[src/rtl/mem_pkg.sv]
// Shared constants and types for the byte-serial memory arbiter.
// Covers RISC-V load/store size codes, arbiter FSM states and bus owner.
package mem_pkg;

  localparam logic [2:0] F3_B  = 3'b000;
  localparam logic [2:0] F3_H  = 3'b001;
  localparam logic [2:0] F3_W  = 3'b010;
  localparam logic [2:0] F3_BU = 3'b100;
  localparam logic [2:0] F3_HU = 3'b101;

  typedef enum logic [1:0] {IDLE, XFER, WAIT, DONE} state_t;
  typedef enum logic {OWN_IF, OWN_LSU} owner_t;

  // Index of the last byte accessed (byte count minus one).
  function automatic logic [1:0] last_idx(input logic [2:0] f3);
    case (f3)
      F3_B, F3_BU: last_idx = 2'd0;
      F3_H, F3_HU: last_idx = 2'd1;
      default:     last_idx = 2'd3;
    endcase
  endfunction

  // Unsigned sizes have no meaning for stores.
  function automatic logic f3_valid(input logic we, input logic [2:0] f3);
    case (f3)
      F3_B, F3_H, F3_W: f3_valid = 1'b1;
      F3_BU, F3_HU:     f3_valid = !we;
      default:          f3_valid = 1'b0;
    endcase
  endfunction

endpackage

[src/rtl/load_extend.sv]
// Sign- or zero-extends an assembled little-endian load word by size code.
module load_extend
  import mem_pkg::*;
(
  input  logic [31:0] word,
  input  logic [2:0]  funct3,
  output logic [31:0] result
);

  always_comb begin
    case (funct3)
      F3_B:    result = {{24{word[7]}}, word[7:0]};
      F3_H:    result = {{16{word[15]}}, word[15:0]};
      F3_BU:   result = {24'd0, word[7:0]};
      F3_HU:   result = {16'd0, word[15:0]};
      default: result = word;
    endcase
  end

endmodule

[src/rtl/mem_arbiter.sv]
// Shares one byte-wide, one-cycle-latency RAM port between instruction fetch
// and the LSU; serialises word requests into little-endian byte accesses.
module mem_arbiter
  import mem_pkg::*;
#(
  parameter int ADDR_W = 32
) (
  input  logic              clk,
  input  logic              rst,
  input  logic              if_req,
  input  logic [ADDR_W-1:0] if_addr,
  input  logic              if_flush,
  output logic              if_done,
  output logic [31:0]       if_inst,
  output logic [ADDR_W-1:0] if_pc,
  input  logic              lsu_req,
  input  logic              lsu_we,
  input  logic [2:0]        lsu_funct3,
  input  logic [ADDR_W-1:0] lsu_addr,
  input  logic [31:0]       lsu_wdata,
  output logic              lsu_done,
  output logic [31:0]       lsu_rdata,
  output logic              busy,
  input  logic [7:0]        ram_din,
  output logic [ADDR_W-1:0] ram_addr,
  output logic              ram_wr,
  output logic [7:0]        ram_dout
);

  state_t            state_reg, state_next;
  owner_t            owner_reg, owner_next;
  logic [ADDR_W-1:0] base_reg, base_next;
  logic [1:0]        last_reg, last_next;
  logic [1:0]        cnt_reg, cnt_next;
  logic              we_reg, we_next;
  logic [2:0]        f3_reg, f3_next;
  logic [31:0]       wdata_reg, wdata_next;
  logic [31:0]       asm_reg, asm_next;
  logic              if_done_reg, if_done_next;
  logic [31:0]       if_inst_reg, if_inst_next;
  logic [ADDR_W-1:0] if_pc_reg, if_pc_next;
  logic              lsu_done_reg, lsu_done_next;
  logic [31:0]       lsu_rdata_reg, lsu_rdata_next;
  logic              busy_reg, busy_next;
  logic [ADDR_W-1:0] ram_addr_reg, ram_addr_next;
  logic              ram_wr_reg, ram_wr_next;
  logic [7:0]        ram_dout_reg, ram_dout_next;

  logic [1:0]  cap_idx;
  logic [1:0]  cnt_inc;
  logic [31:0] merged;
  logic [31:0] extended;
  logic        flush_hit;

  // The byte on ram_din belongs to the address issued one cycle earlier.
  always_comb begin
    cap_idx = (state_reg == WAIT) ? last_reg : cnt_reg - 2'd1;
    merged  = asm_reg;
    merged[{cap_idx, 3'b000} +: 8] = ram_din;
  end

  load_extend u_load_extend (
    .word   (merged),
    .funct3 (f3_reg),
    .result (extended)
  );

  assign cnt_inc   = cnt_reg + 2'd1;
  assign flush_hit = if_flush && (owner_reg == OWN_IF);

  always_comb begin
    state_next     = state_reg;
    owner_next     = owner_reg;
    base_next      = base_reg;
    last_next      = last_reg;
    cnt_next       = cnt_reg;
    we_next        = we_reg;
    f3_next        = f3_reg;
    wdata_next     = wdata_reg;
    asm_next       = asm_reg;
    if_done_next   = 1'b0;
    if_inst_next   = if_inst_reg;
    if_pc_next     = if_pc_reg;
    lsu_done_next  = 1'b0;
    lsu_rdata_next = lsu_rdata_reg;
    ram_addr_next  = '0;
    ram_wr_next    = 1'b0;
    ram_dout_next  = 8'd0;

    case (state_reg)
      IDLE: begin
        if (lsu_req) begin
          owner_next = OWN_LSU;
          base_next  = lsu_addr;
          last_next  = last_idx(lsu_funct3);
          cnt_next   = 2'd0;
          we_next    = lsu_we;
          f3_next    = lsu_funct3;
          wdata_next = lsu_wdata;
          asm_next   = 32'd0;
          if (!f3_valid(lsu_we, lsu_funct3)) begin
            state_next     = DONE;
            lsu_done_next  = 1'b1;
            lsu_rdata_next = 32'd0;
          end else begin
            state_next    = XFER;
            ram_addr_next = lsu_addr;
            ram_wr_next   = lsu_we;
            ram_dout_next = lsu_wdata[7:0];
          end
        end else if (if_req && !if_flush) begin
          owner_next    = OWN_IF;
          base_next     = if_addr;
          last_next     = 2'd3;
          cnt_next      = 2'd0;
          we_next       = 1'b0;
          f3_next       = F3_W;
          asm_next      = 32'd0;
          state_next    = XFER;
          ram_addr_next = if_addr;
        end
      end
      XFER: begin
        if (flush_hit) begin
          state_next = IDLE;
        end else begin
          if (cnt_reg != 2'd0 && !we_reg)
            asm_next = merged;
          if (cnt_reg == last_reg) begin
            if (we_reg) begin
              state_next     = DONE;
              lsu_done_next  = 1'b1;
              lsu_rdata_next = 32'd0;
            end else begin
              state_next = WAIT;
            end
          end else begin
            cnt_next      = cnt_inc;
            ram_addr_next = base_reg + ADDR_W'(cnt_inc);
            ram_wr_next   = we_reg;
            ram_dout_next = wdata_reg[{cnt_inc, 3'b000} +: 8];
          end
        end
      end
      WAIT: begin
        if (flush_hit) begin
          state_next = IDLE;
        end else begin
          asm_next   = merged;
          state_next = DONE;
          if (owner_reg == OWN_IF) begin
            if_done_next = 1'b1;
            if_inst_next = merged;
            if_pc_next   = base_reg;
          end else begin
            lsu_done_next  = 1'b1;
            lsu_rdata_next = extended;
          end
        end
      end
      default: state_next = IDLE;
    endcase

    busy_next = (state_next != IDLE);
  end

  always_ff @(posedge clk) begin
    if (rst) begin
      state_reg     <= IDLE;
      owner_reg     <= OWN_IF;
      base_reg      <= '0;
      last_reg      <= 2'd0;
      cnt_reg       <= 2'd0;
      we_reg        <= 1'b0;
      f3_reg        <= 3'd0;
      wdata_reg     <= 32'd0;
      asm_reg       <= 32'd0;
      if_done_reg   <= 1'b0;
      if_inst_reg   <= 32'd0;
      if_pc_reg     <= '0;
      lsu_done_reg  <= 1'b0;
      lsu_rdata_reg <= 32'd0;
      busy_reg      <= 1'b0;
      ram_addr_reg  <= '0;
      ram_wr_reg    <= 1'b0;
      ram_dout_reg  <= 8'd0;
    end else begin
      state_reg     <= state_next;
      owner_reg     <= owner_next;
      base_reg      <= base_next;
      last_reg      <= last_next;
      cnt_reg       <= cnt_next;
      we_reg        <= we_next;
      f3_reg        <= f3_next;
      wdata_reg     <= wdata_next;
      asm_reg       <= asm_next;
      if_done_reg   <= if_done_next;
      if_inst_reg   <= if_inst_next;
      if_pc_reg     <= if_pc_next;
      lsu_done_reg  <= lsu_done_next;
      lsu_rdata_reg <= lsu_rdata_next;
      busy_reg      <= busy_next;
      ram_addr_reg  <= ram_addr_next;
      ram_wr_reg    <= ram_wr_next;
      ram_dout_reg  <= ram_dout_next;
    end
  end

  assign if_done   = if_done_reg;
  assign if_inst   = if_inst_reg;
  assign if_pc     = if_pc_reg;
  assign lsu_done  = lsu_done_reg;
  assign lsu_rdata = lsu_rdata_reg;
  assign busy      = busy_reg;
  assign ram_addr  = ram_addr_reg;
  assign ram_wr    = ram_wr_reg;
  assign ram_dout  = ram_dout_reg;

endmodule

[config.mk]
export PLATFORM = ihp-sg13g2
export DESIGN_NAME = mem_arbiter
export DESIGN_NICKNAME = d
export VERILOG_FILES = /design/src/rtl/mem_pkg.sv /design/src/rtl/load_extend.sv /design/src/rtl/mem_arbiter.sv
export SDC_FILE = /design/constraint.sdc
export NUM_CORES = 1
export LEC_CHECK = 0
export BUFFER_PORTS_ARGS = -buffer_cell sg13g2_buf_2
export CORE_ASPECT_RATIO = 0.7
export CORE_MARGIN = 20
export CORE_UTILIZATION = 51
export CTS_CLUSTER_DIAMETER = 30
export DETAILED_ROUTE_END_ITERATION = 8
export HOLD_SLACK_MARGIN = 0.02
export PLACE_DENSITY = 0.78
export SLEW_MARGIN = 20
export SYNTH_ARGS = -nofsm -noshare
export SYNTH_HDL_FRONTEND = slang
export SYNTH_SLANG_ARGS = --single-unit
[constraint.sdc]
create_clock -name clk -period 1.6 [get_ports clk]
set_clock_uncertainty 0.2 [all_clocks]
set_input_delay 0.16 -clock clk [delete_from_list [all_inputs] [get_ports clk]]
set_output_delay 0.16 -clock clk [all_outputs]
set_load 0.01 [all_outputs]
==> out/results.tsv, run 1 <==
stage	metric	value	unit
status	run_status	finished with violations	
status	violations	fanout limit, setup timing	
cts	path_clk_slew	0.02	ns
finish	antennaDiodeCount	0	
min_path	hold_class	input pin to flop	
pwr	total_power	0.0234	W
global_routing	grt_max_degree	17	
synth	yosys_register_bits	246	
timing	slew_headroom	0.866	
floorplan	io_pins	253	
worst_setup_path	start_kind	flop	
cts	clk_latency	0.39	ns
timing	tightest_slew	0.336	ns
floorplan	die_w	296	um
pwr	p_int	0.0190	W
finish	multiInputGateArea	9930	um2
pwr	p_clk_frac	0.531	
worst_setup_path	critical-path-top-delay-family	simple AND/OR/NAND/NOR gates	
floorplan	rows	46	
finish	layout.cells.non_filler	2267	
pwr	seq_power_share	0.381	
pwr	vdd_ir_drop_max	17000	uV
synth	ys_types	35	
route	drc_errors	0	
synth	synth_area	23300	um2
route	drtAntennaViolNets	0	
cts	clock_path_buffers	3	
finish	layout_commonest_cell	buf_2	
finish	fillCellCount	1620	
global_routing	overflow	0	
synth	ys_seq_area_frac	0.517	
global_routing	antenna_found_initial	0	
cts	cts_sinks	246	
worst_setup_path	slowest_delay	0.31	ns
worst_setup_path	crit_chain	buf_1 -> and2_1 -> or3_1 -> buf_2 -> buf_4 -> nor4_1 -> xnor2_1 -> o21ai_1	
floorplan	initial_core_util	0.525	
finish	layout-drive-gt1-share	0.209	
cts	htreeDepth	4	
route	route.metal4.wl	4430	um
timing	fin_crit_sh	1.11	
synth	synth_top_area_share	0.517	
placed_design	hpwlAfterDp	46600	um
global_routing	grt_usage	0.133	
placed_design	place_inst	1983	
placed_design	port_buffers	252	
placed_design	place_congestion	0.590	
floorplan	tapCellCount	0	
route	vias	13600	
pwr	p_leak	929	nW
pwr	p_per_area	668	nW/um2
pwr	comb_power_share	0.088	
finish	final_cell_mix	buf_2 (288), tiehi (246), dfrbpq_1 (242), nand2_1 (210), buf_1 (167)	
timing	drv_fanout	1	
timing	rsz0062_at_grt	true	
route	wl	67800	um
timing	clock.fmax	563	MHz
cts	cts_root_buffer	buf_8	
worst_setup_path	worstPathMaxFanout	7	
synth	yosysWarnings	1	
finish	regArea	12100	um2
worst_setup_path	crit_arrival	1.85	ns
synth	synth_cells	1433	
timing	setup_viol	3	
worst_setup_path	critical_path_class	flop to flop	
floorplan	die_area	64700	um2
job	max_cap_viol_count	0	
timing	min_period	1.78	ns
route	metal2Wirelength	34600	um
worst_setup_path	crit_path_top_delay_cell	nor4_1	
timing	whs	0.0516	ns
finish	final_nets	2322	
timing	final_max_slew_viol_count	0	
finish	post-route-util	0.790	
worst_setup_path	crit_required	1.67	ns
worst_setup_path	cp-end-kind	flop	
floorplan	coreArea	44400	um2
global_routing	grt_pass1_wl	100000	um
route	drt_iter0_markers	927	
route	post_drt_wl_per_cell	29.9	um
finish	areaGrowthSynthToFinish	50.4	%
pwr	p_sw	0.00447	W
timing	fin_ws	-0.177	ns
cts	cts_tree	done	
synth	synth_top_cell_by_area	dfrbpq_1	
floorplan	die_h	219	um
timing	finalHoldViolations	0	
route	wl_metal3	28600	um
route	viasPerCell	5.99	
route	first_pass_iters	5	
worst_setup_path	crit_buf_inv	3	
synth	avgSynthCellArea	16.3	um2
cts	cts_buffers	84	
synth	ys_top_cells_by_area	dfrbpq_1 (52%), nand2_1 (6.5%), a21oi_1 (5.9%), a22oi_1 (3.6%), buf_1 (3.4%)	
global_routing	grt_pass1_vias	13200	
pwr	p_sw_frac	0.190	
==> metal layers <==
| metal | vias up | global-route usage | share of wire |
|---|---|---|---|
| Metal1 | 6482 | - | - |
| Metal2 | 6349 | 0.341 | 0.51 |
| Metal3 | 732 | 0.202 | 0.42 |
| Metal4 | 21 | 0.00575 | 0.065 |
| Metal5 | - | 0 | 0.0023 |
==> cell families (layout without fill, tap and decap cells) <==
| kind of cell | Yosys count | in the layout | synth area share |
|---|---|---|---|
| and+or+nand+nor | 618 | 618 | 0.225 |
| other | 1 | 246 | 0.000311 |
| muxes | 49 | 49 | 0.0450 |
| AOI/OAI and AO/OA | 315 | 315 | 0.131 |
| xor gates and xnor gates | 32 | 32 | 0.0199 |
| DFF | 246 | 246 | 0.517 |
| buffers and inverters | 172 | 761 | 0.0626 |
==> Yosys cell counts <==
| library cell | number |
|---|---|
| a21o_1 | 1 |
| a21oi_1 | 152 |
| a21oi_2 | 1 |
| a221oi_1 | 8 |
| a22oi_1 | 77 |
| and2_1 | 10 |
| and3_1 | 11 |
| and4_1 | 5 |
| buf_1 | 108 |
| buf_16 | 1 |
| buf_2 | 32 |
| buf_4 | 11 |
| buf_8 | 4 |
| dfrbpq_1 | 246 |
| inv_1 | 16 |
| mux2_1 | 41 |
| mux4_1 | 8 |
| nand2_1 | 210 |
| nand2b_1 | 34 |
| nand3_1 | 48 |
| nand3b_1 | 12 |
| nand4_1 | 12 |
| nor2_1 | 107 |
| nor2_2 | 2 |
| nor2b_1 | 64 |
| nor3_1 | 47 |
| nor4_1 | 18 |
| nor4_2 | 1 |
| o21ai_1 | 76 |
| or2_1 | 31 |
| or3_1 | 3 |
| or4_1 | 3 |
| tiehi | 1 |
| xnor2_1 | 28 |
| xor2_1 | 4 |
==> path summary, 6_finish.rpt <==
kind | start | endpoint | slack (ns) | depth (start not counted)
min reg2reg | asm_reg[26]$_SDFFE_PP0P_ | asm_reg[26]$_SDFFE_PP0P_ | 0.09 | 2
max | cnt_reg[1]$_SDFFE_PP0P_ | ram_addr[22]$_SDFF_PP0_ | -0.18 | 8
min | if_req | ram_addr[0]$_SDFF_PP0_ | 0.05 | 6
max reg2reg | cnt_reg[1]$_SDFFE_PP0P_ | ram_addr[22]$_SDFF_PP0_ | -0.18 | 8
==> timing repair <==
action | CTS | global route
hold endpoints to repair | 202 | 0
pin swaps | 2 | 18
gates resized for setup | 9 | 50
endpoints found under the setup margin | 46 | 149
hold buffers | 115 | 0
setup buffers | 1 | 24
==> power groups by stage <==
stage | registers [W] | clock network, W | logic [W]
floorplan | 0.00889 | 0 | 0.00111
CTS | 0.00891 | 0.0125 | 0.00192
finish | 0.00893 | 0.0125 | 0.00206
global placement | 0.00895 | 0 | 0.00166
detailed placement | 0.00897 | 0 | 0.00170
global route | 0.00895 | 0.0128 | 0.00221
==> worst reg2reg max path: stages, from the launching register on <==
cell and delay, ns:
dfrbpq_2 0.20, buf_1 0.09, and2_1 0.11, or3_1 0.18, buf_2 0.13, buf_4 0.11
nor4_1 0.32, xnor2_1 0.22, o21ai_1 0.09
==> cell type report <==
cell class                 instances  area share
multi-input combinational       1014       0.283
clock inverter                    38     0.00719
sequential                       246       0.344
tie                              246      0.0509
clock buffer                     106       0.132
inverter                          16     0.00248
timing repair buffer             601       0.181
==> per-stage QoR <==
stage	setup TNS, ns	cell area [um2]	worst slack, ns
after global placement	0	27800	0.00766
after detailed placement	-2.06	27800	-0.104
final	-0.217	35100	-0.177
after CTS	0	34600	0.00128
after global routing	-0.545	35100	-0.179
after floorplan	0	25100	0.0784
Power figures use the tool's default switching activity.
==> run 2: changes to the inputs <==
--- a/config.mk
+++ b/config.mk
@@ -8,11 +8,10 @@
 export BUFFER_PORTS_ARGS = -buffer_cell sg13g2_buf_2
 export CORE_ASPECT_RATIO = 0.7
 export CORE_MARGIN = 20
-export CORE_UTILIZATION = 51
+export CORE_UTILIZATION = 38
 export CTS_CLUSTER_DIAMETER = 30
 export DETAILED_ROUTE_END_ITERATION = 8
 export HOLD_SLACK_MARGIN = 0.02
-export PLACE_DENSITY = 0.78
 export SLEW_MARGIN = 20
 export SYNTH_ARGS = -nofsm -noshare
 export SYNTH_HDL_FRONTEND = slang
==> run 2 against run 1 <==
Worst hold slack improved by 0.0011 ns. Power increased by 0.74%. Setup slack improved by 0.21 ns. Clock-buffer cell count increased by 5. First-iteration DRC count decreased by 13%. Highest routed layer unchanged. Clock power about the same. Flip-flop and latch count unchanged. Largest cell class unchanged. Non-clock buffer count decreased by 6. The run ends with fanout limit unresolved. Combinational power decreased by 3%. Critical path type is now input pin to flop. Via count decreased by 6.3%. Sequential share of layout area increased by 0.089 points. Fmax increased by 13%.
==> out/results.tsv, run 2 (synthesis gave the netlist of run 1 again) <==
stage	metric	value	unit
worst_setup_path	cp-end-kind	flop	
timing	clock.fmax	638	MHz
worst_setup_path	start_kind	input pin	
timing	fin_crit_sh	0.980	
global_routing	antenna_found_initial	0	
finish	layout-drive-gt1-share	0.210	
finish	final_nets	2319	
job	max_cap_viol_count	0	
worst_setup_path	crit_path_start	lsu_funct3[2]	
timing	min_period	1.57	ns
cts	clk_latency	0.31	ns
route	first_pass_iters	5	
worst_setup_path	reg2reg_depth	6	
cts	clock_path_buffers	3	
cts	path_clk_slew	0.02	ns
timing	tightest_slew	0.368	ns
route	wl	64600	um
floorplan	die_h	247	um
finish	fillCellCount	3128	
worst_setup_path	slowest_delay	0.39	ns
worst_setup_path	crit_arrival	1.55	ns
route	vias	12700	
floorplan	rows	54	
status	violations	fanout limit	
floorplan	die_area	83100	um2
floorplan	die_w	336	um
worst_setup_path	endpoint	ram_addr[29]$_SDFF_PP0_	
timing	setup_viol	0	
cts	htreeDepth	4	
pwr	p_leak	1880	nW
worst_setup_path	r2r_setup_slack	0.06	ns
finish	antennaDiodeCount	0	
route	post_drt_wl_per_cell	28.6	um
route	drc_errors	0	
floorplan	initial_core_util	0.386	
timing	final_max_slew_viol_count	0	
route	wl_metal3	28900	um
timing	drv_fanout	1	
placed_design	hpwlAfterDp	48900	um
floorplan	tapCellCount	0	
timing	slew_headroom	0.853	
status	run_status	finished with violations	
route	viasPerCell	5.64	
timing	rsz0062_at_grt	true	
timing	whs	0.0527	ns
pwr	vdd_ir_drop_max	11300	uV
pwr	p_per_area	675	nW/um2
worst_setup_path	crit_path_top_delay_cell	dlygate4sd3_1	
finish	final_cell_mix	buf_2 (292), tiehi (246), dfrbpq_1 (243), nand2_1 (210), buf_1 (160)	
global_routing	grt_pass1_vias	13100	
cts	cts_tree	done	
floorplan	coreArea	60400	um2
timing	finalHoldViolations	0	
worst_setup_path	worstPathMaxFanout	8	
worst_setup_path	path_common_cell	o21ai_1	
finish	layout_commonest_cell	buf_2	
worst_setup_path	crit_required	1.58	ns
global_routing	overflow	0	
min_path	hold_class	input pin to flop	
pwr	total_power	0.0236	W
route	route.metal4.wl	2530	um
worst_setup_path	reg2reg_from	state_reg[1]$_SDFF_PP0_	
min_path	holdPathStages	5	
cts	cts_buffers	87	
timing	fin_setup_tns	0	ns
placed_design	place_congestion	0.520	
worst_setup_path	critical_path_class	input pin to flop	
cts	cts_root_buffer	buf_16	
worst_setup_path	timing.rr.end	asm_reg[22]$_SDFFE_PP0P_	
route	metal2Wirelength	33200	um
floorplan	io_pins	253	
placed_design	port_buffers	252	
global_routing	grt_usage	0.0988	
global_routing	grt_max_degree	17	
cts	cts_sinks	246	
route	drt_iter0_markers	806	
route	drtAntennaViolNets	0	
min_path	hp-start	if_addr[31]	
worst_setup_path	crit_chain	dlygate4sd3_1 -> buf_2 -> o21ai_1 -> and4_2 -> buf_8 -> buf_4 -> a22oi_1 -> nand2b_1 -> o21ai_1	
finish	areaGrowthSynthToFinish	50.0	%
route	top_layer	Metal5	
global_routing	grt_pass1_wl	95100	um
==> run 2: changes by cell type in the layout (fill, tap and decap cells not counted), moves of 3 or more <==
cell / delta
buf_1: -7
dlygate4sd3_1: -3
inv_2: -3
buf_4: +7
inv_1: -7
buf_2: +4
==> run 2: area by class of cell <==
class,instances,area [um2],share of cell area
Sequential cell,246,12100,0.345
Tie cell,246,1790,0.0510
Timing Repair Buffer,595,6190,0.177
Clock buffer,111,4770,0.136
Inverter,16,87.1,0.00249
Clock inverter,30,214,0.00612
Multi-Input combinational cell,1014,9880,0.282
==> run 2: repair_timing <==
item                                   in CTS  in global routing
pin swaps                                   1                  8
setup endpoints to repair                  80                140
hold buffers                              112                  0
setup buffers                               0                 14
endpoints found under the hold margin     135                  0
resized for setup                          12                 32
==> run 2: worst min path at each step <==
stage | end | slack (ns)
finish | base_reg[31]$_SDFFE_PP0P_ | 0.05
detailed placement | lsu_rdata[8]$_SDFFE_PP0P_ | 0.08
CTS | base_reg[31]$_SDFFE_PP0P_ | 0.02
global placement | lsu_rdata[8]$_SDFFE_PP0P_ | 0.08
global route | base_reg[31]$_SDFFE_PP0P_ | 0.05
floorplan | ram_addr[1]$_SDFF_PP0_ | 0.06
==> run 2: where the power goes <==
group | internal, W | switching (W) | total [W]
clock | 0.00958 | 0.00315 | 0.0127
sequential | 0.00875 | 0.000160 | 0.00891
combinational | 0.000887 | 0.00110 | 0.00199
==> run 2: routing by layer <==
metal,track usage,up-vias
Metal5,0,-
Metal4,0.00470,2
Metal3,0.161,374
Metal2,0.237,5884
Metal1,-,6469
==> run 2: per-stage QoR <==
| step | std cells | setup WS (ns) | instance area, um2 | utilization |
|---|---|---|---|---|
| after floorplan | 1678 | 0.0784 | 25100 | - |
| after global placement | 1991 | -0.0701 | 27900 | 0.461 |
| after detailed placement | 1991 | -0.108 | 27900 | 0.461 |
| after CTS | 2244 | 0.00132 | 34700 | 0.575 |
| after global routing | 2258 | -0.0207 | 35000 | 0.580 |
| final | 2258 | 0.0315 | 35000 | 0.580 |
==> run 2: worst max-delay path: cells and delay by family <==
family                 cells  cell delay, ns
AOI/OAI and AO/OA          3            0.29
and+or+nand+nor            2            0.38
buffers and inverters      4            0.72
